[config.mk]
export PLATFORM = asap7
export DESIGN_NAME = debounce
export DESIGN_NICKNAME = d
export VERILOG_FILES = /design/src/rtl/debounce_pkg.sv /design/src/rtl/debounce_sync2.sv /design/src/rtl/debounce.sv
export SDC_FILE = /design/constraint.sdc
export NUM_CORES = 1
export LEC_CHECK = 0
export BUFFER_PORTS_ARGS = -buffer_cell BUFx2_ASAP7_75t_R
export CORE_AREA = 1 1 5.1 5.3
export CORNER = BC
export DETAILED_ROUTE_END_ITERATION = 8
export DIE_AREA = 0 0 6.1 6.3
export GPL_ROUTABILITY_DRIVEN = 0
export HOLD_SLACK_MARGIN = 12.0
export PLACE_DENSITY_LB_ADDON = 0.2
export SLEW_MARGIN = 30
export SYNTH_ARGS = -nofsm -noshare
export SYNTH_HDL_FRONTEND = slang
export SYNTH_SLANG_ARGS = --single-unit
[constraint.sdc]
# times in ps, capacitances in fF
create_clock -name clk -period 195 [get_ports clk]
set_clock_uncertainty 15 [all_clocks]
set_input_delay 9.75 -clock clk [delete_from_list [all_inputs] [get_ports clk]]
set_output_delay 9.75 -clock clk [all_outputs]
set_load 2 [all_outputs]
[src/rtl/debounce_pkg.sv]
// -----------------------------------------------------------------------------
// debounce_pkg
//   Shared types and constants for the debounce block.
//   - state_e              : debouncer FSM states (ST_LOW / ST_HIGH)
//   - DEFAULT_HOLD_CYCLES  : default number of consecutive low samples that
//                            are required before the output deasserts
//   - hold_cnt_width()     : width of a low-sample counter that can hold
//                            0..hold_cycles
// -----------------------------------------------------------------------------
package debounce_pkg;

   typedef enum logic {
      ST_LOW  = 1'b0,
      ST_HIGH = 1'b1
   } state_e;

   localparam int unsigned DEFAULT_HOLD_CYCLES = 2;

   function automatic int unsigned hold_cnt_width(input int unsigned hold_cycles);
      int unsigned w;
      w = $clog2(hold_cycles + 1);
      return (w == 0) ? 1 : w;
   endfunction

endpackage : debounce_pkg

[src/rtl/debounce_sync2.sv]
// -----------------------------------------------------------------------------
// sync2
//   Two-flop synchronizer for a single-bit signal that is asynchronous to clk.
//   Both flops reset to 0.
//   Ports:
//     clk   in  1  destination clock
//     rst_n in  1  asynchronous active-low reset
//     d_i   in  1  asynchronous input
//     q_o   out 1  input synchronized to clk (2 clocks of latency)
// -----------------------------------------------------------------------------
module sync2 (
   input  logic clk,
   input  logic rst_n,
   input  logic d_i,
   output logic q_o
);

   logic meta_q;
   logic sync_q;

   always_ff @(posedge clk or negedge rst_n) begin
      if (!rst_n) begin
         meta_q <= 1'b0;
         sync_q <= 1'b0;
      end else begin
         meta_q <= d_i;
         sync_q <= meta_q;
      end
   end

   assign q_o = sync_q;

endmodule : sync2

[src/rtl/debounce.sv]
// -----------------------------------------------------------------------------
// debounce
//   Turns a bouncing button input into a clean level. The output asserts on
//   the first clock edge that samples the input high. It deasserts only after
//   HOLD_CYCLES consecutive low samples, so shorter low-going bounces are
//   filtered out.
//
//   Parameters:
//     HOLD_CYCLES  consecutive low samples needed to deassert s (>= 1)
//
//   Ports:
//     clk    in  1  system clock; all state updates on the rising edge
//     rst_n  in  1  asynchronous active-low reset
//     b      in  1  raw (bouncing) button input
//     s      out 1  debounced level, driven directly by a flop
//
//   Build option:
//     DEBOUNCE_SYNC_EN  when defined, b passes through a 2-flop synchronizer
//                       (sync2) before the FSM. This adds 2 clocks of
//                       assert and deassert latency. Define it when b is
//                       asynchronous to clk.
// -----------------------------------------------------------------------------
module debounce
   import debounce_pkg::*;
#(
   parameter int unsigned HOLD_CYCLES = DEFAULT_HOLD_CYCLES
) (
   input  logic clk,
   input  logic rst_n,
   input  logic b,
   output logic s
);

   localparam int unsigned      CW       = hold_cnt_width(HOLD_CYCLES);
   // Count value at which one more low sample completes the hold window.
   localparam logic [CW-1:0]    CNT_LAST = CW'(HOLD_CYCLES - 1);

   logic          b_smp;
   state_e        state_q, state_d;
   logic [CW-1:0] cnt_q,   cnt_d;
   logic          s_q,     s_d;

`ifdef DEBOUNCE_SYNC_EN
   sync2 u_sync2 (
      .clk   (clk),
      .rst_n (rst_n),
      .d_i   (b),
      .q_o   (b_smp)
   );
`else
   assign b_smp = b;
`endif

   always_comb begin
      state_d = state_q;
      cnt_d   = cnt_q;
      s_d     = s_q;
      case (state_q)
         ST_LOW: begin
            // There is no rise filter: the first high sample asserts s.
            cnt_d = '0;
            if (b_smp) begin
               state_d = ST_HIGH;
               s_d     = 1'b1;
            end
         end
         ST_HIGH: begin
            if (b_smp) begin
               cnt_d = '0;
            end else if (cnt_q >= CNT_LAST) begin
               // This is the HOLD_CYCLES-th consecutive low sample, so drop
               // s on this edge. The >= comparison also bounds the counter,
               // which therefore never wraps.
               state_d = ST_LOW;
               s_d     = 1'b0;
               cnt_d   = '0;
            end else begin
               cnt_d = cnt_q + CW'(1);
            end
         end
         default: begin
            state_d = ST_LOW;
            s_d     = 1'b0;
            cnt_d   = '0;
         end
      endcase
   end

   always_ff @(posedge clk or negedge rst_n) begin
      if (!rst_n) begin
         state_q <= ST_LOW;
         cnt_q   <= '0;
         s_q     <= 1'b0;
      end else begin
         state_q <= state_d;
         cnt_q   <= cnt_d;
         s_q     <= s_d;
      end
   end

   assign s = s_q;

endmodule : debounce

==> Word-level counts from Yosys, hierarchy flattened <==
Index checks and enable logic that the tools add are counted.
{ "totals": {"input_bits": 3, "latch_bits": 0, "out_inout_bits": 1, "n_memories": 0, "ram_bits": 0, "rom_bits": 0, "regBits": 4} }
{ "op_classes": {"mux": 11, "multipliers": 0, "reduce_logical": 1, "bitwise": 1, "n_div": 0, "n_shift": 0, "order_cmp": 1, "n_eq_ne": 3, "n_addsub": 1} }
{ "op_table": {"columns": ["op", "n"], "rows": [
  ["two-way mux 1 bit", 6],
  ["two-way mux 2 bit", 2],
  ["inequality test 2 bit, second input constant", 2],
  ["one-hot mux 1 bit (2 select lines)", 2],
  ["one-hot mux 2 bit (2 select lines)", 1],
  ["AND reduction 3 bit", 1],
  ["adder 2 x 1 -> 2 bit, second input constant", 1],
  ["greater-or-equal comparator 2 x 1 -> 1 bit, second input constant", 1],
  ["inequality test 2 x 1 -> 1 bit, second input constant", 1],
  ["inverter 1 bit", 1]
]} }

==> Longest topological paths before layout <==
Gate-level depths: netlist (run 1).
{ "depth": {"word_depth": 4, "ltp_mapped": 3, "ltp_nobuf": 3} }

==> Least setup slack after synthesis (run 1) <==
No wires, ideal clock.
{ "synth_timing": {"path_type": "register to register", "start": "reg s (netlist name)", "end": "reg s_q (netlist: s)", "arrival_time_ps": 85.0, "required_time_ps": 165.4, "stages_incl_launch_ff": 4, "setup_time_ps": 14.6, "slack_ps": 80.4, "synth_period_minus_slack_ps": 114.6, "path_buffers": 0, "path_cell_list": "DFFASRHQNx1 INVx4 OA21x2 OA22x2"} }
{ "synth_rtl": {"columns": ["item", "line", "text"], "rows": [
  ["end signal, assigned", "debounce.sv:93", "s_q <= 1'b0;"],
  ["end signal, assigned", "debounce.sv:97", "s_q <= s_d;"],
  ["end, declared", "debounce.sv:41", "logic s_q, s_d;"]
]} }

==> Worst setup path after layout (run 1) <==
{ "layout_timing": {"start": "reg s_q (netlist: s)", "end": "out s"} }
{ "layout_rtl": {"columns": ["item", "line", "text"], "rows": [
  ["end, declared", "debounce.sv:31", "output logic s"]
]} }
No word-level cell between the ends.

==> flow_summary.ini, run 1 <==
[run_status]
outcome = finished, final reports clean

[sta]
fmax_ghz = 8.30
hold_violations = 0
fin_crit_sh_pct = 61.8
setup-violations-final = 0
finalWorstSetupSlack_ps = 74.5
fin_crit_ps = 121
rsz0062_at_grt = no
slew_violations = 0
tightest_slew_ps = 26.7
slew_headroom_pct = 91.6
finalSetupTns_ps = 0

[power]
peakVddDrop_mv = 3.15
p_total_mw = 0.0796
power.density_nw_per_um2 = 20400
power_leakage_nw = 1.46

[floorplan]
io_pins = 4
initial_core_util_pct = 10.8
rows = 15
placeableCoreArea_um2 = 16.4
dieArea_um2 = 38.4
die_h_um = 6.30
fp.dieW_um = 6.10

[routing]
drc = 0
final_antenna_net_count = 0
via_per_inst = 2.68
vias = 158
post_drt_wl_per_cell_um = 0.627
first_pass_iters = 1
wirelength_um = 37
drt-initial-drc-count = 0

[synth]
yosys_warnings = 1
ys_top_cells_by_area = DFFASRHQNx1, OA22x2, OA21x2
syn_inst = 11
netlist_area_um2 = 1.78
syn_area_per_cell_um2 = 0.162
yosysTopAreaCellShare_pct = 63.9
ys_types = 8
seq_area_frac_synth_pct = 63.9
yosysTopAreaCell = DFFASRHQNx1
synth-seq-cells = 3

[placement]
place_ws_ps = 80.4
dpl.cell_count = 46
hpwlAfterDp_um = 24
port_buffers = 3

[critical_path]
end_kind = output pin
critPathArrivalTime_ps = 96
cp.required_ps = 170
cp-start-kind = register
worstSetupPathType = register to output pin
cp_max_fo = 3

[global_routing]
grt_pass1_wl_um = 63
overflow = 0
grt_pass1_vias = 172
track_usage_pct = 1.48
grt_max_degree = 4

[worst_hold_path]
hold_class = primary input to asynchronous set/reset pin

[finish]
drive_gt1_share_pct = 65.5
fin_cells = 59
area_delta_synth_final_pct = 120
n_antenna_cell = 0
nNetsFinal = 33
fin_util_pct = 23.8

[cts]
cts-resized-gates = 0
cts.clk_slew.worst_paths_ps = 7
cts_tree = built
clkLatencyLatePin_ps = 25
cts_buffers = 3
clkSinkCount = 3
cts-root-buf = BUFx2
cts_max_level = 1
clk_path_buf_depth = 2

[run]
maxCapViolations = 0
[repair_timing]
item	CTS	global route
setup buffers	0	0
hold buffers	9	0
endpoints found under the hold margin	6	0
[routing by layer]
layer	up-vias	share of wire (%)	track usage, %	wire, um
M1	66	-	-	-
M5	0	8.1	1.52	3
M6	0	0	0	0
M3	8	41	2.20	15
M4	4	11	1.72	4
M7	-	0	0	0
M2	80	38	2.16	14
[synthesized netlist by cell type (all sizes together)]
cell type,instances
AND3,1
OA22,1
TIEHI,1
INV,3
AO21,1
DFFASRHQN,3
OA21,1
[path summary, 6_finish.rpt]
kind | slack (ps) | from | endpoint | depth (start not counted)
min reg2reg | 32 | cnt_q[0] | cnt_q[0] | 1
min in group clk | 23 | b | cnt_q[0] | 6
max reg2reg | 80 | s | s | 3
min | 20 | rst_n | s | 6
max in group asynchronous | 133 | rst_n | state_q | 6
max | 74 | s | s | 2
[power by group]
part / switching [mW] / internal (mW)
combinational: 0.00623 / 0.00944
clock: 0.0123 / 0.0267
sequential: 0.00256 / 0.0224
total: 0.0211 / 0.0586
[layout make-up]
cell class,instances,area (um2)
Multi-Input combinational cell,4,0.423
Inverter,3,0.175
Tie cell,3,0.131
Timing Repair Buffer,12,0.875
Tap cell,30,0.875
Fill cell,91,12.5
Clock buffer,4,0.292
Sequential cell,3,1.14
[cells by family after synthesis]
logic type | Yosys count | synth area share (%)
AOI/OAI and AO/OA | 3 | 18.9
DFF | 3 | 63.9
buffers and inverters | 3 | 9.84
and+or+nand+nor | 1 | 4.92
other | 1 | 2.46
[flip-flops by register name (all words and copies together) (netlist names)]
register,count
cnt_q,1
s,1
state_q,1
[cells in the final DEF, fill, tap and decap left out, drive strengths merged]
cell	instances
BUF	16
DFFASRHQN	3
TIEHI	3
INV	3
AND3	1
AO21	1
OA21	1
OA22	1
[metrics by stage]
| step | hold slack (ps) | instance area, um2 |
|---|---|---|
| 3_3_place_gp | -10.6 | 2.96 |
| 2_1_floorplan | -22.2 | 1.87 |
| 4_1_cts | 19.4 | 3.91 |
| 3_5_place_dp | -10.4 | 2.96 |
| 5_1_grt | 19.8 | 3.91 |
| 6_report | 19.6 | 3.91 |
[critical path: stages (launching register included)]
cell         delay [ps]
DFFASRHQNx1          47
INVx4                 8
BUFx2                15
(Power assumes the default switching activity.)
==> inputs of run 2 (changes only) <==
clock period = 106 ps   (was 195 ps; I/O delays follow)
==> flow_summary.ini, run 2 (synthesis gave the netlist of run 1 again) <==
[routing]
via_per_inst = 2.78
post_drt_wl_per_cell_um = 0.542
drc = 0
final_antenna_net_count = 0
drt-initial-drc-count = 0
wirelength_um = 32
vias = 164
first_pass_iters = 1

[global_routing]
overflow = 0
grt_pass1_wl_um = 56
grt_max_degree = 4
grt_pass1_vias = 136
track_usage_pct = 1.48

[placement]
hpwlAfterDp_um = 23.1
port_buffers = 3
placed_area_um2 = 3.05
dpl.cell_count = 47
place_ws_ps = -7.74

[critical_path]
cp.required_ps = 103
critPathArrivalTime_ps = 112
cp_max_fo = 3
end_kind = register
cp-start-kind = register
worst-r2r-setup-slack_ps = -9
worstSetupPathType = register to register

[finish]
layout_commonest_cell = BUFx2
drive_gt1_share_pct = 65.5
n_antenna_cell = 0
area_delta_synth_final_pct = 125
final_cell_mix = BUFx2, DFFASRHQNx1, TIEHIx1, INVx1
fin_cells = 59
postLayoutCellArea_um2 = 3.99
nNetsFinal = 33
fin_util_pct = 24.4

[sta]
hold_slack_ps = 15.0
setup-violations-final = 2
fmax_ghz = 8.67
fin_crit_sh_pct = 109
finalSetupTns_ps = -16.6
fin_crit_ps = 115
hold_violations = 0
tightest_slew_ps = 26.2
slew_violations = 0
finalWorstSetupSlack_ps = -9.33
slew_headroom_pct = 91.8
rsz0062_at_grt = yes

[cts]
cts-root-buf = BUFx2
clkSinkCount = 3
cts_setup_buffers = 0
cts_buffers = 3
clk_path_buf_depth = 2
clkLatencyLatePin_ps = 25
cts_tree = built
cts_max_level = 1
cts.clk_slew.worst_paths_ps = 7

[floorplan]
die_h_um = 6.30
rows = 15
initial_core_util_pct = 10.8
dieArea_um2 = 38.4
placeableCoreArea_um2 = 16.4
fp.dieW_um = 6.10
io_pins = 4

[run]
maxCapViolations = 0

[power]
p_total_mw = 0.150
peakVddDrop_mv = 5.17
power_leakage_nw = 1.57
power.density_nw_per_um2 = 37600

[run_status]
outcome = finished with violations
violations = setup timing

[worst_hold_path]
hold_class = primary input to asynchronous set/reset pin
[run 2: cell count changes in the layout (fill, tap and decap cells not counted)]
cell,delta
BUFx3,+1
BUFx2,-2
BUFx6f,+1
[run 2: routing by layer]
layer	part of all wire (%)	GRT usage, %	vias to the layer above	routed length, um
M7	0	0	-	0
M1	-	-	66	-
M2	44	3.08	86	14
M3	31	1.06	8	10
M4	9.4	1.26	4	3
M6	0	0	0	0
M5	13	2.50	0	4
[run 2: repair_timing]
action	in CTS	in global routing
resized for setup	1	2
pin swaps	0	0
endpoints found under the hold margin	6	0
gates cloned	0	0
endpoints found under the setup margin	2	2
hold buffers	8	0
[run 2: final cells by class]
| cell class | count | area [um2] |
|---|---|---|
| fill | 81 | 12.4 |
| sequential | 3 | 1.14 |
| timing repair buffer | 12 | 0.962 |
| tap | 30 | 0.875 |
| multi-input combinational | 4 | 0.423 |
| clock buffer | 4 | 0.292 |
| inverter | 3 | 0.175 |
| tie | 3 | 0.131 |
[run 2: final timing paths]
path,end,cells past startpoint,from
worst max-delay path,s,3,s
worst min-delay path,s,6,rst_n
worst max register to register,s,3,s
worst min register to register,s,1,state_q
max in group asynchronous,cnt_q[0],6,rst_n
min in group clk,state_q,5,b
[run 2: power by group]
part           leakage (nW)  internal, mW  total [mW]  switching (mW)
sequential            0.347        0.0412      0.0453         0.00413
combinational          1.05        0.0214      0.0342          0.0127
clock                 0.174        0.0492      0.0709          0.0217
total                  1.57         0.112       0.150          0.0386
[run 2: critical path: stages (launching register included)]
cell	delay [ps]
DFFASRHQNx1	46
INVx4	9
OA21x2	16
OA22x2	16
==> inputs of run 3 (changes only) <==
ABC_AREA = 1   (was unset)
SKIP_LAST_GASP = 1   (was unset)
==> flow_summary.ini, run 3 <==
[global_routing]
grt_max_degree = 5
grt_pass1_wl_um = 70
track_usage_pct = 1.77
grt_pass1_vias = 178
overflow = 0

[floorplan]
initial_core_util_pct = 12.2
fp.dieW_um = 6.10
dieArea_um2 = 38.4
rows = 15
io_pins = 4
die_h_um = 6.30
placeableCoreArea_um2 = 16.4

[routing]
final_antenna_net_count = 0
wirelength_um = 38
drc = 0
drt-initial-drc-count = 0
first_pass_iters = 1
via_per_inst = 3.08
post_drt_wl_per_cell_um = 0.644
vias = 182

[synth]
syn_inst = 12
synthArstFlopShare_pct = 100
ys_dominant_reg_cell = DFFASRHQNx1
yosysTopAreaCell = DFFASRHQNx1
synth_most_common_cell = DFFASRHQNx1
netlist_area_um2 = 2.00
syn_area_per_cell_um2 = 0.166
yosys-top-cells-count = DFFASRHQNx1, INVx2
ys_types = 9
ys_top_cells_by_area = DFFASRHQNx1, NOR3x1, NOR2x2
synth-seq-cells = 3
yosysTopAreaCellShare_pct = 56.9
yosys_warnings = 1
seq_area_frac_synth_pct = 56.9

[sta]
finalSetupTns_ps = -15.1
slew_headroom_pct = 88.4
fmax_ghz = 8.77
fin_crit_ps = 114
setup-violations-final = 3
finalWorstSetupSlack_ps = -8.05
tightest_slew_ps = 37.2
slew_violations = 0
rsz0062_at_grt = yes
fin_crit_sh_pct = 108
hold_violations = 0

[placement]
hpwlAfterDp_um = 24.5
place_ws_ps = -3.73
port_buffers = 3

[run_status]
outcome = finished with violations
violations = setup timing

[critical_path]
cp_max_fo = 2
worst-r2r-setup-slack_ps = -6
rr_worst_depth = 2
cp-start-kind = register
end_kind = output pin
worstSetupPathType = register to output pin
critPathArrivalTime_ps = 94
rr_startpoint = state_q
reg2reg_to = cnt_q[0]
cp.required_ps = 86

[finish]
n_fill_cell = 82
drive_gt1_share_pct = 69.0
n_antenna_cell = 0
area_delta_synth_final_pct = 107
final_cell_mix = BUFx2, DFFASRHQNx1, TIEHIx1, INVx2
layout_commonest_cell = BUFx2
nNetsFinal = 33

[cts]
clk_path_buf_depth = 2
cts-root-buf = BUFx2
clkLatencyLatePin_ps = 25
clkSinkCount = 3
cts_buffers = 3
cts.clk_slew.worst_paths_ps = 7
cts_tree = built
cts_max_level = 1

[worst_hold_path]
hold_class = primary input to asynchronous set/reset pin

[run]
maxCapViolations = 0

[power]
p_total_mw = 0.171
peakVddDrop_mv = 7.85
power.density_nw_per_um2 = 41400
power_leakage_nw = 1.62
[run 3: changes by cell type after synthesis]
| cell | change |
|---|---|
| AND3x1 | -1 |
| NOR2x2 | +1 |
| AND3x2 | +1 |
| AOI21x1 | +1 |
| OA22x2 | -1 |
| NOR3x1 | +1 |
| INVx1 | -2 |
| INVx2 | +2 |
| OA21x2 | -1 |
[run 3: critical path: stages, from the launching register on]
cell         delay (ps)
DFFASRHQNx1          46
INVx4                 9
BUFx6f               12
[run 3: worst max-delay path by stage]
stage | startpoint | to | slack (ps) | depth (start not counted)
finish | s | s | -8 | 2
global route | s | s | -11 | 2
CTS | s | s | -8 | 2
detailed placement | state_q | cnt_q[0] | -4 | 2
global placement | state_q | cnt_q[0] | -4 | 2
floorplan | state_q | cnt_q[0] | -2 | 2
[run 3: area by class of cell]
cell class	count	area (um2)	area share, %
sequential	3	1.14	27.6
timing repair buffer	11	0.875	21.2
tap	30	0.875	21.2
multi-input combinational	5	0.612	14.8
clock buffer	4	0.292	7.07
inverter	3	0.204	4.95
tie	3	0.131	3.18
[run 3: kinds of logic after synthesis]
logic type	count (synthesis)	share of synthesized area, %
and+or+nand+nor	3	20.4
AOI/OAI and AO/OA	2	10.2
DFF	3	56.9
other	1	2.19
buffers and inverters	3	10.2
[run 3: report_power, final]
group | internal, mW | leakage [nW] | total, mW | switching, mW
clock network | 0.0492 | 0.174 | 0.0711 | 0.0220
registers | 0.0459 | 0.356 | 0.0541 | 0.00816
logic | 0.0257 | 1.09 | 0.0456 | 0.0199
[run 3: metal layers]
| metal | GRT usage (%) | vias to the layer above | wire length, um |
|---|---|---|---|
| M1 | - | 66 | - |
| M7 | 0 | - | 0 |
| M2 | 2.67 | 94 | 15 |
| M3 | 2.20 | 15 | 13 |
| M5 | 1.52 | 0 | 2 |
| M4 | 2.87 | 7 | 6 |
| M6 | 0 | 0 | 0 |
[run 3: per-stage QoR]
stage / instance area [um2] / instances / util (%) / hold WS, ps
final: 4.13 / 59 / 25.2 / 16.2
after global routing: 4.13 / 59 / 25.2 / 16.8
after CTS: 4.13 / 59 / 25.2 / 14.8
after detailed placement: 3.18 / 47 / 19.4 / -13.9
after global placement: 3.18 / 47 / 19.4 / -13.9
after floorplan: 2.08 / 14 / - / -26.6
[run 3: what timing repair did]
item	in CTS	in global routing
pin swaps	0	1
cloned	0	0
setup buffers	0	0
endpoints found under the setup margin	3	4
resized for setup	3	0
hold buffers	8	0
hold endpoints to repair	6	0
